--- src/rtl/calc_pkg.sv ---
// calc_pkg: shared command/state types and entry constants for the calculator front end
package calc_pkg;
  localparam int MAX_ENTRY = 9999;
  localparam int ENTRY_W = $clog2(MAX_ENTRY + 1);
  typedef enum logic [1:0] {OP_ENTER, OP_NUMBER, OP_TOTAL, OP_CLEAR} cmd_op_e;
  typedef enum logic [1:0] {S_IDLE, S_ISSUE, S_LOCKED} seq_state_e;
endpackage

--- src/rtl/key_edge_arbiter.sv ---
// key_edge_arbiter: keypad edge detection with fixed-priority press selection
module key_edge_arbiter (
  input  logic       clk,
  input  logic       rst,
  input  logic [9:0] key_digit,
  input  logic       key_enter,
  input  logic       key_number,
  input  logic       key_total,
  input  logic       key_clear,
  output logic       clear_press,
  output logic       press_valid,
  output logic       press_is_digit,
  output logic [3:0] press_code
);
  import calc_pkg::*;
  logic [13:0] keys, prev_keys, press;
  logic [3:0] digit_code;
  assign keys = {key_clear, key_total, key_number, key_enter, key_digit};
  assign press = keys & ~prev_keys;
  always_ff @(posedge clk) prev_keys <= rst ? '1 : keys;
  always_comb begin
    digit_code = '0;
    for (int i = 9; i >= 0; i--) if (press[i]) digit_code = 4'(i);
  end
  assign clear_press = press[13];
  assign press_valid = !press[13] && |press[12:0];
  assign press_is_digit = !(|press[12:10]);
  assign press_code = press[12] ? 4'(OP_TOTAL) : press[11] ? 4'(OP_NUMBER) : press[10] ? 4'(OP_ENTER) : digit_code;
endmodule

--- src/rtl/calc_key_sequencer.sv ---
// calc_key_sequencer: keypad command sequencer with decimal entry, handshake issue and error lockout
module calc_key_sequencer #(
  parameter int MAX_DIGITS = 4,
  parameter int ENTRY_W = calc_pkg::ENTRY_W
) (
  input  logic               clk,
  input  logic               reset,
  input  logic [9:0]         key_digit,
  input  logic               key_enter,
  input  logic               key_number,
  input  logic               key_total,
  input  logic               key_clear,
  output logic               cmd_valid,
  output logic [1:0]         cmd_op,
  output logic [ENTRY_W-1:0] cmd_operand,
  input  logic               cmd_ready,
  input  logic               dp_err,
  output logic [ENTRY_W-1:0] entry_value,
  output logic [2:0]         entry_digits,
  output logic               key_err,
  output logic               locked
);
  import calc_pkg::*;
  seq_state_e state, state_n;
  cmd_op_e op_q, op_n;
  logic [ENTRY_W-1:0] operand_n, value_n;
  logic [2:0] digits_n;
  logic pend, pend_n, pend_any, key_err_n, done;
  logic clear_press, press_valid, press_is_digit;
  logic [3:0] press_code;
  key_edge_arbiter u_arb (
    .clk(clk),
    .rst(reset),
    .key_digit(key_digit),
    .key_enter(key_enter),
    .key_number(key_number),
    .key_total(key_total),
    .key_clear(key_clear),
    .clear_press(clear_press),
    .press_valid(press_valid),
    .press_is_digit(press_is_digit),
    .press_code(press_code)
  );
  assign cmd_valid = state == S_ISSUE;
  assign locked = state == S_LOCKED;
  assign cmd_op = op_q;
  assign done = cmd_valid && cmd_ready;
  assign pend_any = pend || clear_press;
  always_ff @(posedge clk) begin
    if (reset) begin
      state <= S_IDLE;
      op_q <= OP_ENTER;
      cmd_operand <= '0;
      entry_value <= '0;
      entry_digits <= '0;
      key_err <= 1'b0;
      pend <= 1'b0;
    end else begin
      state <= state_n;
      op_q <= op_n;
      cmd_operand <= operand_n;
      entry_value <= value_n;
      entry_digits <= digits_n;
      key_err <= key_err_n;
      pend <= pend_n;
    end
  end
  always_comb begin
    state_n = state;
    op_n = op_q;
    operand_n = cmd_operand;
    value_n = entry_value;
    digits_n = entry_digits;
    pend_n = pend;
    key_err_n = 1'b0;
    if (clear_press) begin
      value_n = '0;
      digits_n = '0;
    end
    case (state)
      S_ISSUE: begin
        pend_n = done ? 1'b0 : pend_any;
        if (done) begin
          if (op_q != OP_CLEAR) begin
            value_n = '0;
            digits_n = '0;
          end
          state_n = pend_any ? S_ISSUE : dp_err ? S_LOCKED : S_IDLE;
          op_n = pend_any ? OP_CLEAR : op_q;
          operand_n = pend_any ? '0 : cmd_operand;
        end
      end
      default: begin
        if (clear_press) begin
          state_n = S_ISSUE;
          op_n = OP_CLEAR;
          operand_n = '0;
        end else if (state == S_IDLE && dp_err) state_n = S_LOCKED;
        else if (state == S_IDLE && press_valid && !press_is_digit) begin
          state_n = S_ISSUE;
          op_n = cmd_op_e'(press_code[1:0]);
          operand_n = entry_value;
        end else if (state == S_IDLE && press_valid) begin
          if (entry_digits < 3'(MAX_DIGITS)) begin
            value_n = ENTRY_W'(entry_value * 10 + press_code);
            digits_n = entry_digits + 3'(press_code != 0 || entry_digits != 0);
          end else key_err_n = 1'b1;
        end
      end
    endcase
  end
endmodule
--- config.mk ---
export PLATFORM = ihp-sg13g2
export DESIGN_NAME = calc_key_sequencer
export DESIGN_NICKNAME = d
export VERILOG_FILES = /design/src/rtl/calc_pkg.sv /design/src/rtl/key_edge_arbiter.sv /design/src/rtl/calc_key_sequencer.sv
export SDC_FILE = /design/constraint.sdc
export NUM_CORES = 1
export LEC_CHECK = 0
export ABC_AREA = 1
export BUFFER_PORTS_ARGS = -buffer_cell sg13g2_buf_4
export CAP_MARGIN = 20
export CORE_MARGIN = 20
export CORE_UTILIZATION = 52
export CTS_BUF_LIST = sg13g2_buf_4 sg13g2_buf_8
export DETAILED_ROUTE_END_ITERATION = 7
export PLACE_DENSITY = 0.72
export SETUP_SLACK_MARGIN = 0.3
export SYNTH_ARGS = -nofsm -noshare
export SYNTH_HDL_FRONTEND = slang
export SYNTH_SLANG_ARGS = --single-unit
--- constraint.sdc ---
create_clock -name clk -period 4.9 [get_ports clk]
set_input_delay 1.225 -clock clk [delete_from_list [all_inputs] [get_ports clk]]
set_output_delay 1.225 -clock clk [all_outputs]
set_load 0.03 [all_outputs]
=== Word-level counts from Yosys, hierarchy flattened ===
Cells that the tools add are included.

* Register bits after elaboration: 51
* Latch bits: 0
* Bits in writable memories: 0
* Memory bits (read-only): 0
* Bits of input ports: 18
* Logic and storage cells: 91
* Memories kept: 0

* Add/subtract/negate cells: 2
* Multiply operators: 1
* Divide/modulo/power cells: 0
* Magnitude comparators: 1
* Eq/ne operators: 6
* Shifts and indexed selects: 0
* Muxes and demuxes: 52
* Bitwise gates (word level): 3
* Reductions and logical operators: 18

{| class="wikitable"
|+ Operator list
! cell !! count
|-
| 2-to-1 mux 14 bit || 15
|-
| 2-to-1 mux 4 bit || 13
|-
| 2-to-1 mux 3 bit || 9
|-
| 2-to-1 mux 2 bit || 13
|-
| adder 14 x 4 -> 14 bit || 1
|-
| AND 14 bit || 1
|-
| multiplier 14 x 3 -> 13 bit, second input constant || 1
|-
| NOT 14 bit || 1
|-
| OR reduction 13 bit || 1
|-
| nonzero test 4 bit || 2
|-
| nonzero test 3 bit || 2
|-
| OR reduction 6 bit || 1
|-
| logical AND 1 bit || 5
|-
| != test 2 x 1 -> 1 bit, second input constant || 2
|-
| AND reduction 4 bit || 1
|-
| adder 3 x 1 -> 3 bit || 1
|-
| less-than comparator 3 bit, second input constant || 1
|-
| != test 3 x 2 -> 1 bit, second input constant || 1
|-
| OR reduction 3 bit || 1
|-
| == test 2 x 1 -> 1 bit, second input constant || 1
|-
| == test 2 bit, second input constant || 1
|-
| zero test 2 bit || 1
|-
| logical OR 1 bit || 2
|-
| 2-to-1 mux 1 bit || 2
|-
| 4 further kinds || 4
|}

=== Logic depth before layout (Yosys ltp) ===
Gate-level depths: netlist (run 1).

* Word-level depth: 24
* Mapped depth: 20
* Gate-level depth less buffers: 20

=== Hierarchy ===
From an unflattened synthesis (run 1), not the netlist that was laid out.

* Cell total of the unflattened synthesis: 416
* Area total of the unflattened synthesis: 5620.9 µm²

{| class="wikitable"
|+ Modules (own cells, without submodules)
! module !! instances !! cells each !! area an instance (µm²) !! sequential area each (µm²)
|-
| calc_key_sequencer || 1 || 338 || 4403.4 || 1812.6
|-
| key_edge_arbiter || 1 || 78 || 1217.5 || 685.8
|}

=== Worst setup path after synthesis (run 1) ===
Ideal clock, no wire load.

* Kind: input-to-reg
* From: in key_digit[0]
* To: reg entry_value[13]
* Setup time: 126 ps
* Arrival: 2710 ps
* Slack: 2064 ps
* Stages on the path: 18
* Buffers on the path: 0
* Cells stage by stage: inv_2 -> nor2_1 -> nor2_2 -> nor2b_1 -> nand2_1 -> nand2_1 -> nand2_1 -> o21ai_1 -> nand2_1 -> nand2_2 -> nand3_1 -> nor3_2 -> nand3_1 -> nor3_2 -> nand2_1 -> nand2_1 -> nand3_1 -> a21oi_1

* Word-level cells in the longest chain between the ends: 12
* Elaborated cells on any way between the ends: 16

{| class="wikitable"
|+ RTL lines
! what !! line !! RTL
|-
| start: declaration || calc_key_sequencer.sv:8 || <nowiki>input logic [9:0] key_digit,</nowiki>
|-
| AND 14 bit * || key_edge_arbiter.sv:19 || <nowiki>assign press = keys & ~prev_keys;</nowiki>
|-
| 2-to-1 mux 4 bit || key_edge_arbiter.sv:23 || <nowiki>for (int i = 9; i >= 0; i--) if (press[i]) digit_code = 4'(i);</nowiki>
|-
| 2-to-1 mux 4 bit (3 in series) || key_edge_arbiter.sv:28 || <nowiki>assign press_code = press[12] ? 4'(OP_TOTAL) : press[11] ? 4'(OP_NUMBER) : press[10] ? 4'(OP_ENTER) : digit_co ...</nowiki>
|-
| adder 14 x 4 -> 14 bit || calc_key_sequencer.sv:105 || <nowiki>value_n = ENTRY_W'(entry_value * 10 + press_code);</nowiki>
|-
| 2-to-1 mux 14 bit || calc_key_sequencer.sv:104 || <nowiki>if (entry_digits < 3'(MAX_DIGITS)) begin</nowiki>
|-
| 2-to-1 mux 14 bit || calc_key_sequencer.sv:103 || <nowiki>end else if (state == S_IDLE && press_valid) begin</nowiki>
|-
| 2-to-1 mux 14 bit * || calc_key_sequencer.sv:99 || <nowiki>else if (state == S_IDLE && press_valid && !press_is_digit) begin</nowiki>
|-
| 2-to-1 mux 14 bit * || calc_key_sequencer.sv:98 || <nowiki>end else if (state == S_IDLE && dp_err) state_n = S_LOCKED;</nowiki>
|-
| 2-to-1 mux 14 bit * || calc_key_sequencer.sv:94 || <nowiki>if (clear_press) begin</nowiki>
|-
| 2-to-1 mux 14 bit * || calc_key_sequencer.sv:80 || <nowiki>case (state)</nowiki>
|-
| end signal: assignment || calc_key_sequencer.sv:62 || <nowiki>entry_value <= value_n;</nowiki>
|-
| end: declaration || calc_key_sequencer.sv:18 || <nowiki>output logic [ENTRY_W-1:0] entry_value,</nowiki>
|}

Mark *: on every way between the ends. The rest lies on a longest branch, timed or not.
A chain may end at the register's enable or synchronous reset.

=== Worst setup path after layout (run 1) ===
* From: in key_digit[5]
* To: reg cmd_operand[6]

* Word-level cells in the longest chain between the ends: 7

{| class="wikitable"
|+ RTL lines
! what !! line !! RTL
|-
| AND 14 bit || key_edge_arbiter.sv:19 ||
|-
| OR reduction 13 bit || key_edge_arbiter.sv:26 || <nowiki>assign press_valid = !press[13] && |press[12:0];</nowiki>
|-
| logical AND 1 bit || key_edge_arbiter.sv:26 ||
|-
| logical AND 1 bit (2 in series) || calc_key_sequencer.sv:99 ||
|-
| nonzero test 3 bit (no line) || -- ||
|-
| AND reduction 4 bit (no line) || -- ||
|-
| end signal: assignment || calc_key_sequencer.sv:61 || <nowiki>cmd_operand <= operand_n;</nowiki>
|-
| end: declaration || calc_key_sequencer.sv:15 || <nowiki>output logic [ENTRY_W-1:0] cmd_operand,</nowiki>
|}

Every way passes these cells.

==> results of run 1 <==
==> cells by family after synthesis <==
logic type             Yosys count  share of synthesized area
other                            1                    0.00128
AND/OR/NAND/NOR                198                      0.284
AO/OA/AOI/OAI                   83                      0.139
XOR/XNOR                        28                     0.0718
buffers and inverters           60                     0.0628
flip-flops                      51                      0.441
==> registers in the layout, summed over array words and instances, names as in the netlist <==
signal / count
cmd_op: 2
key_err: 1
state: 2
cmd_operand: 14
entry_value: 14
pend: 1
entry_digits: 3
u_arb.prev_keys: 14
==> cells in the mapped netlist (5+ instances only) <==
| cell type | n | share of area |
|---|---|---|
| nand2b_1 | 16 | 0.026 |
| nand2_1 | 80 | 0.10 |
| nor2_1 | 50 | 0.064 |
| xnor2_1 | 15 | 0.038 |
| a21oi_1 | 41 | 0.066 |
| nor2b_1 | 12 | 0.019 |
| inv_2 | 5 | 0.0064 |
| a22oi_1 | 14 | 0.027 |
| inv_1 | 45 | 0.043 |
| o21ai_1 | 26 | 0.042 |
| dfrbpq_1 | 51 | 0.44 |
| buf_1 | 9 | 0.012 |
| nand3_1 | 24 | 0.038 |
| xor2_1 | 13 | 0.033 |
| nand2_2 | 5 | 0.0096 |
==> worst max path at each step <==
stage                                    to         start  cells after the start  slack (ns)
3_3_place_gp   cmd_operand[11]$_SDFFE_PP0P_  key_digit[0]                     16        1.73
4_1_cts         cmd_operand[6]$_SDFFE_PP0P_  key_digit[5]                     16        1.94
2_1_floorplan    entry_value[13]$_SDFF_PP0_  key_digit[0]                     18        2.06
3_5_place_dp    cmd_operand[6]$_SDFFE_PP0P_  key_digit[5]                     16        1.72
6_report        cmd_operand[6]$_SDFFE_PP0P_  key_digit[5]                     16        1.92
5_1_grt         cmd_operand[6]$_SDFFE_PP0P_  key_digit[5]                     16        1.71
==> through the flow <==
stage | setup WS, ns | hold slack, ns
after floorplan | 2.06 | 0.287
after global placement | 1.73 | 0.279
after detailed placement | 1.72 | 0.289
after CTS | 1.94 | 0.304
after global routing | 1.71 | 0.326
final | 1.92 | 0.301
==> cell usage in the layout (no fill, tap or decap), drive strengths merged <==
cell / count
xnor2: 15
tiehi: 51
buf: 76
nand2: 85
inv: 55
dfrbpq: 51
nand2b: 16
nor2: 52
nor2b: 16
nand3b: 1
nand3: 24
a22oi: 14
nor3: 3
and3: 1
a21oi: 41
o21ai: 26
xor2: 13
a21o: 2
==> metal layers <==
metal   wire length [µm]  global-route usage  share of wire
Metal2              5790               0.177           0.52
Metal3              5160               0.123           0.46
Metal4               173                   0          0.016
Metal5                 4                   0        0.00036
==> power by group <==
part,total (mW),switching [mW],internal [mW]
Sequential,0.667,0.0414,0.625
Clock,0.165,0.0939,0.0709
Combinational,0.399,0.247,0.152
==> worst register-to-register path: cells and delay by family, from the launching register on <==
| family | cells | stage delay, ns |
|---|---|---|
| compound gates | 3 | 0.34 |
| buf+inv | 3 | 0.43 |
| flops | 1 | 0.18 |
| simple gates | 9 | 1.02 |
==> cell type report <==
| type | count | area [µm²] |
|---|---|---|
| inverters | 50 | 281 |
| flip-flops and latches | 51 | 2500 |
| fillers | 562 | 3260 |
| clock inverters | 5 | 27.2 |
| tie cells | 51 | 370 |
| clock buffers | 9 | 131 |
| multi-input cells | 309 | 2800 |
| repair buffers | 67 | 871 |
==> metrics.md, run 1 <==
| Metric | Value |
|---|---|
| Top Ports | 54 |
| Detail Placement HPWL | approximately 9100 µm |
| Final GP Congestion | 0.515 |
| Critical-path cell list | buf_4, inv_1, nor2_1, nor2_2, nand2b_1, nand2b_1, nand2b_1, nand3_1, o21ai_1, o21ai_1, nor2_1, inv_1, nor2_1, buf_1, a22oi_1, nor2_1 |
| TritonRoute pass-1 iters | 4 |
| Global Route Usage Sum | 0.0734 |
| Maximum VDD drop | 2.49 mV |
| Antenna diodes | 0 |
| Final core occ | 0.682 |
| Hold path cells | 2 |
| Synth Instances | 421 |
| Finish-stage setup viols | 0 |
| Actual slew at the worst max-slew pin | 0.382 ns |
| Initial Utilization | 0.553 |
| Tcrit/Tclk final | 0.607 |
| WS Path Type | in2reg |
| Post-CTS Setup Repair Bufs | 0 |
| Mapped Avg Cell Area | 13.5 µm² |
| Setup tns final | 0 ns |
| # hold bufs at CTS | 0 |
| Post-CTS Resized | 0 |
| Worst min-delay path category | reg2reg |
| Area after DPL | 0.00682 mm² |
| Max stage delay on crit path | approximately 0.24 ns |
| Clock latency on the worst-skew pair | 0.24 ns |
| Die W | about 140 µm |
| Minimum clock period | around 3.0 ns |
| IO Port Bufs | 53 |
| Root buf cell | buf_4 |
| Synth Register Bits | 51 |
| Mapped cell area | 0.00566 mm² |
| DRT iter0 DRCs | 118 |
| Startpoint Class | primary input |
| Pins Over Slew Limit | 0 |
| Final instance area | 0.00698 mm² |
| Standard-cell rows | 26 |
| Min-delay src | cmd_operand[5]$_SDFFE_PP0P_ |
| Design Power | around 1.2 mW |
| Synth cell types | 24 |
| FF-to-FF path depth | 15 |
| Core box area | ~0.010 mm² |
| Synth warn | 1 |
| H-Tree Depth | 3 |
| Max transition margin | 0.848 |
| Max cap viols | 0 |
| Die span in y | 144 µm |
| Crit path DAT | 3.08 ns |
| Die ar. | between 0.02 and 0.025 mm² |
| Fin Clk Skew | approximately 0.0045 ns |
| WP data required | around 5.0 ns |
| R2r setup slk | around 2.8 ns |
| Grt ovf | 0 |
| Share of layout cells above drive strength 1 | 0.148 |
| Tap cells | 0 |
| Drt total wl | 11100 µm |
| Synth Flop Type | dfrbpq_1 |
| Layout Cells excl Fill | 542 |
| Placed insts | 528 |
| Crit end category | flip-flop |
| CP most frequent cell | nor2_1 |
| Reg2reg end | cmd_operand[6]$_SDFFE_PP0P_ |
| Pwr/cell area | around 180 mW/mm² |
| CTS buffer count | 9 |
| Vias in the first global route | 2856 |
| Vias | 2847 |
| Worst hold endpoint | cmd_operand[5]$_SDFFE_PP0P_ |
| CP bufs+invs | 4 |
| Final hold violation count | 0 |
| P&R area growth vs syn | 23.3% |
| RSZ-0062 raised after global routing | false |
| Status | complete, no violations |
| Critical path fanouts, max | 8 |
| Sink Count | 51 |
| Largest net degree at the start of global routing | 9 |
| Nets@finish | between 500 and 600 |
| FMAX | 0.336 GHz |
| Clk pin slew, worst setup/hold paths | 0.05 ns |
| CTS max path bufs | 2 |
| First-pass GRT wire length | 17600 µm |
| Max-fanout violation count | 0 |
| Drc violations | 0 |
| DRT antenna net count | 0 |
| CTS tree | done |
| Register area share after synthesis | 0.441 |
| Slowest cell on crit path | nor2_1 |
| R2R Path Start | u_arb.prev_keys[6]$_SDFF_PP1_ |
| Cell family with the largest share of critical-path delay | simple AND/OR/NAND/NOR gates |
| Via density | 5.25 |
| Initial antenna violation count | 0 |
| Leak | 230 nW |
| Wire per inst | 20.5 µm |
Note: power is estimated with default switching activity, not from simulation.
==> run 2, diff against run 1 <==
--- a/config.mk
+++ b/config.mk
@@ -5,14 +5,14 @@
 export SDC_FILE = /design/constraint.sdc
 export NUM_CORES = 1
 export LEC_CHECK = 0
-export ABC_AREA = 1
+export ABC_AREA = 0
 export BUFFER_PORTS_ARGS = -buffer_cell sg13g2_buf_4
 export CAP_MARGIN = 20
 export CORE_MARGIN = 20
 export CORE_UTILIZATION = 52
 export CTS_BUF_LIST = sg13g2_buf_4 sg13g2_buf_8
 export DETAILED_ROUTE_END_ITERATION = 7
-export PLACE_DENSITY = 0.72
+export PLACE_DENSITY = 0.74
 export SETUP_SLACK_MARGIN = 0.3
 export SYNTH_ARGS = -nofsm -noshare
 export SYNTH_HDL_FRONTEND = slang
==> constraint.sdc (replaced) <==
create_clock -name clk -period 2.6 [get_ports clk]
set_input_delay 0.65 -clock clk [delete_from_list [all_inputs] [get_ports clk]]
set_output_delay 0.65 -clock clk [all_outputs]
set_load 0.03 [all_outputs]
==> metrics.md, run 2 <==
| Metric | Value |
|---|---|
| Status | complete, no violations |
| Max cap viols | 0 |
| Grt ovf | 0 |
| Crit path DAT | 2.25 ns |
| Switching Share | 0.224 |
| Via density | 5.90 |
| Sink Count | 51 |
| Register area share after synthesis | 0.394 |
| Fin Clk Skew | 0.00775 ns |
| Internal power | 1.35 mW |
| Commonest non-fill, non-tap cell in the layout | buf_4 |
| Synth warn | 1 |
| Max transition margin | 0.863 |
| Pins Over Slew Limit | 0 |
| Drc violations | 0 |
| Biggest regs | cmd_operand x14, entry_value x14, u_arb.prev_keys x14 |
| Final GP Congestion | 0.502 |
| WP data required | 2.72 ns |
| Post-CTS Setup Repair Bufs | 0 |
| Setup tns final | 0 ns |
| Top Ports | 54 |
| Global Route Usage Sum | 0.0780 |
| Placed insts | approximately 550 |
| Layout Cells excl Fill | 566 |
| Initial antenna violation count | 0 |
| Design Power | 1.74 mW |
| Die W | 150 µm |
| Tap cells | 0 |
| CTS max path bufs | 2 |
| Comb pwr share | 0.187 |
| Wire per inst | 22.2 µm |
| Switching power | 0.389 mW |
| Vias in the first global route | around 3300 |
| CTS buffer count | 9 |
| Share of layout cells above drive strength 1 | 0.122 |
| Minimum clock period | 2.13 ns |
| Standard-cell rows | 28 |
| Synth top area share | 0.394 |
| Nets@finish | 581 |
| Clock latency on the worst-skew pair | around 0.24 ns |
| Clk pin slew, worst setup/hold paths | 0.05 ns |
| Fill count | 627 |
| Finish-stage setup viols | 0 |
| IO Port Bufs | 53 |
| Commonest cells post-synth | dfrbpq_1, nor2_1, nand2_1 |
| Critical path fanouts, max | 7 |
| # hold bufs at CTS | 0 |
| Mapped cell area | 0.00634 mm² |
| Vias | between 3000 and 4000 |
| Root buf cell | buf_4 |
| Sequential share of power | 0.638 |
| RSZ-0062 raised after global routing | false |
| Count leader, synth | dfrbpq_1 |
| Core box area | around 0.012 mm² |
| Worst min-delay path category | reg2reg |
| Die ar. | 0.0226 mm² |
| Area after DPL | about 0.0074 mm² |
| Most frequent cells in the layout | buf_4, dfrbpq_1, tiehi |
| Place WS | 0.337 ns |
| Synth Instances | around 440 |
| Synth cell types | 32 |
| DRT iter0 DRCs | 255 |
| Actual slew at the worst max-slew pin | between 0.3 and 0.4 ns |
| H-Tree Depth | 3 |
| Startpoint Class | flip-flop |
| Setup ws final | 0.467 ns |
| Leak | roughly 290 nW |
| CTS tree | done |
| Synth Register Bits | between 50 and 60 |
| Tcrit/Tclk final | 0.821 |
| Die span in y | about 150 µm |
| Clock group share of total power | 0.175 |
| Pwr/cell area | 230 mW/mm² |
| Synth Flop Type | dfrbpq_1 |
| P&R area growth vs syn | 19.4% |
| Detail Placement HPWL | 10200 µm |
| WS Path Type | reg2reg |
| Synth area leaders | dfrbpq_1, a22oi_1, nor2_1 |
| First-pass GRT wire length | 20200 µm |
| TritonRoute pass-1 iters | 4 |
| FMAX | 0.469 GHz |
| Max-fanout violation count | 0 |
| Initial Utilization | 0.545 |
| Drt total wl | 12600 µm |
| Post-CTS Resized | 0 |
| Final hold violation count | 0 |
| Final instance area | 0.00758 mm² |
| Largest net degree at the start of global routing | 9 |
| Maximum VDD drop | roughly 6.3 mV |
| Crit end category | flip-flop |
| Post-synth top area cell | dfrbpq_1 |
| Antenna diodes | 0 |
| Mapped Avg Cell Area | 14.3 µm² |
| DRT antenna net count | 0 |
[run 2: changes by cell type in the layout (fill, tap and decap cells not counted), sizes merged, moves of 11 or more]
cell / previous run / this run
inv: 55 / 20
a21oi: 41 / 30
or2: 0 / 21
a22oi: 14 / 30
nor3: 3 / 17
nand2: 85 / 34
buf: 76 / 103
nand3: 24 / 11
[run 2: layer usage]
| layer | wire, µm | vias to the layer above | track usage |
|---|---|---|---|
| Metal5 | 0 | - | 0 |
| Metal4 | 479 | 0 | 0.00166 |
| Metal3 | 5050 | 110 | 0.108 |
| Metal2 | 7040 | 1472 | 0.215 |
| Metal1 | - | 1760 | - |
[run 2: worst paths after layout]
check | from | end | slack (ns) | cells after the start
hold / removal | pend$_SDFFE_PP0P_ | pend$_SDFFE_PP0P_ | 0.31 | 2
setup / recovery | entry_value[1]$_SDFF_PP0_ | entry_value[13]$_SDFF_PP0_ | 0.47 | 10
setup reg to reg | entry_value[1]$_SDFF_PP0_ | entry_value[13]$_SDFF_PP0_ | 0.47 | 10
hold reg to reg | pend$_SDFFE_PP0P_ | pend$_SDFFE_PP0P_ | 0.31 | 2
[run 2: kinds of logic (layout without fill, tap and decap cells)]
| group | after synthesis | in the layout | share of synthesized area |
|---|---|---|---|
| flops | 51 | 51 | 0.394 |
| other cells | 1 | 51 | 0.00114 |
| xor+xnor | 28 | 28 | 0.0641 |
| compound gates | 107 | 107 | 0.174 |
| simple gates | 206 | 206 | 0.296 |
| buf+inv | 51 | 123 | 0.0710 |
[run 2: final cells by class]
class / instances / area (µm²) / share of cell area
Inverter: 15 / 81.6 / 0.0108
Clock buffer: 9 / 131 / 0.0172
Timing Repair Buffer: 94 / 1070 / 0.141
Multi-Input combinational cell: 341 / 3400 / 0.449
Sequential cell: 51 / 2500 / 0.330
Clock inverter: 5 / 27.2 / 0.00359
Tie cell: 51 / 370 / 0.0489
[run 2: power by group through the flow]
stage                     clock, mW  sequential, mW  combinational (mW)
after global routing          0.342            1.11               0.357
final                         0.305            1.11               0.324
after floorplan                   0            1.13               0.214
after detailed placement          0            1.12               0.322
after global placement            0            1.12               0.316
after CTS                     0.318            1.11               0.323
[run 2: stage by stage]
step           utilization  hold slack (ns)
5_1_grt              0.651            0.328
4_1_cts              0.650            0.310
3_5_place_dp         0.637            0.297
6_report             0.651            0.306
3_3_place_gp         0.637            0.285
2_1_floorplan            -            0.274
[run 2: worst max-delay path, cell delays in order, from the launching register on]
cell,delay [ns]
dfrbpq_1,0.23
buf_1,0.16
o21ai_1,0.20
a21oi_2,0.14
or2_1,0.13
a221oi_1,0.30
a21o_1,0.15
nand3_1,0.20
nor4_2,0.23
and4_1,0.20
or3_1,0.08
==> run 3, diff against run 2 <==
==> constraint.sdc (replaced) <==
create_clock -name clk -period 1.9 [get_ports clk]
set_input_delay 0.475 -clock clk [delete_from_list [all_inputs] [get_ports clk]]
set_output_delay 0.475 -clock clk [all_outputs]
set_load 0.03 [all_outputs]
==> metrics.md, run 3 (same netlist as run 2, synthesis figures left out) <==
| Metric | Value |
|---|---|
| Finish-stage setup viols | 0 |
| # hold bufs at CTS | 0 |
| Biggest regs | cmd_operand x14, entry_value x14, u_arb.prev_keys x14 |
| Maximum VDD drop | 3.32 mV |
| WS Path Type | reg2reg |
| P&R area growth vs syn | 36.0% |
| Sink Count | 51 |
| Max transition margin | 0.866 |
| Worst min-delay path category | reg2reg |
| DRT iter0 DRCs | 298 |
| Antenna diodes | 0 |
| WP data required | 2.02 ns |
| Seq. cell area | between 0.002 and 0.003 mm² |
| Share of layout cells above drive strength 1 | 0.203 |
| Routed wl Metal4 | 749 µm |
| Drt total wl | ~14000 µm |
| Fin Clk Skew | 0.00611 ns |
| Final instance area | 0.00862 mm² |
| Core box area | roughly 0.012 mm² |
| Crit end category | flip-flop |
| Pwr/cell area | 293 mW/mm² |
| Max cap viols | 0 |
| Area after DPL | 0.00791 mm² |
| RSZ-0062 raised after global routing | true |
| Global Route Usage Sum | 0.0860 |
| DRT antenna net count | 0 |
| Pins Over Slew Limit | 0 |
| Most frequent cells in the layout | buf_1, buf_4, tiehi |
| Top Ports | between 50 and 60 |
| Nets@finish | 664 |
| Metal2 wire length | ~8300 µm |
| Final GP Congestion | approximately 0.52 |
| IO Port Bufs | 53 |
| Minimum clock period | roughly 1.8 ns |
| Fill count | about 570 |
| Largest net degree at the start of global routing | 9 |
| FMAX | 0.548 GHz |
| TritonRoute pass-1 iters | 4 |
| Commonest non-fill, non-tap cell in the layout | buf_1 |
| Max-fanout violation count | 0 |
| Grt ovf | 0 |
| Drc violations | 0 |
| Crit path DAT | 1.94 ns |
| Initial Utilization | 0.545 |
| Critical path fanouts, max | 8 |
| Vias in the first global route | 3480 |
| Clock latency on the worst-skew pair | ~0.23 ns |
| Via density | 5.83 |
| Placed insts | roughly 610 |
| CTS max path bufs | 2 |
| Wire length on Metal3 | 5390 µm |
| Vias | 3781 |
| Detail Placement HPWL | ~11000 µm |
| Layout Cells excl Fill | 649 |
| Die ar. | 0.0226 mm² |
| Root buf cell | buf_4 |
| Startpoint Class | flip-flop |
| Status | complete, no violations |
| H-Tree Depth | 3 |
| Wire per inst | 22.3 µm |
| Area of the multi-input gates | 0.00352 mm² |
| Die W | 150 µm |
| Leak | between 200 and 250 nW |
| Standard-cell rows | 28 |
| Die span in y | roughly 150 µm |
| Final hold violation count | 0 |
| Tap cells | 0 |
| First-pass GRT wire length | 22200 µm |
| Tcrit/Tclk final | 0.960 |
| Actual slew at the worst max-slew pin | 0.335 ns |
| Clk pin slew, worst setup/hold paths | 0.05 ns |
| Initial antenna violation count | 0 |
| CTS buffer count | 9 |
| CTS tree | done |
run 3: cell count changes in the layout (fill, tap and decap cells not counted), sizes merged:
cell | before | now
buf | 103 | 186
run 3: path summary, 6_finish.rpt:
path / depth (start not counted) / end / startpoint / slack [ns]
worst max-delay path: 14 / entry_value[12]$_SDFF_PP0_ / entry_value[1]$_SDFF_PP0_ / 0.08
worst min-delay path: 2 / pend$_SDFFE_PP0P_ / pend$_SDFFE_PP0P_ / 0.30
worst max register to register: 14 / entry_value[12]$_SDFF_PP0_ / entry_value[1]$_SDFF_PP0_ / 0.08
worst min register to register: 2 / pend$_SDFFE_PP0P_ / pend$_SDFFE_PP0P_ / 0.30
run 3: timing repair:
item,in CTS,in global routing
gates resized for setup,33,24
pin swaps,32,29
endpoints found under the setup margin,25,33
setup buffers,19,11
hold endpoints to repair,0,0
run 3: cell type report:
class                      count  share of cell area
tie                           51              0.0429
clock inverter                 5             0.00316
multi-input combinational    341               0.408
sequential                    51               0.291
timing repair buffer         177               0.230
inverter                      15             0.00947
clock buffer                   9              0.0151
run 3: critical path: stages, from the launching register on:
cell and delay (ns):
dfrbpq_2 0.20, buf_8 0.08, buf_1 0.07, nor3_2 0.11, nor3_2 0.05, nand3b_1 0.15
xnor2_1 0.17, nor4_2 0.12, buf_2 0.12, nand4_1 0.10, buf_2 0.12, nor4_2 0.14
buf_1 0.13, nor2_2 0.04, a21o_1 0.11
run 3: layer usage:
metal   track usage  vias up  part of all wire
Metal1            -     1933                 -
Metal3        0.112      139              0.37
Metal4      0.00124        0             0.052
Metal5            0        -                 0
Metal2        0.247     1709              0.58
run 3: per-stage QoR:
step                hold slack [ns]  TNS (ns)  setup slack [ns]   util  total power, mW
floorplan                     0.274   -0.0486           -0.0402      -             1.87
global placement              0.291   -0.0667           -0.0581  0.680             2.03
detailed placement            0.288    -0.762            -0.109  0.680             2.04
CTS                           0.302         0             0.162  0.722             2.49
global route                  0.333   -0.0103          -0.00885  0.741             2.62
finish                        0.301         0            0.0764  0.741             2.53
run 3: power by group:
group / switching (mW) / internal (mW)
clock: 0.233 / 0.183
combinational: 0.310 / 0.275
sequential: 0.0325 / 1.49
total: 0.576 / 1.95
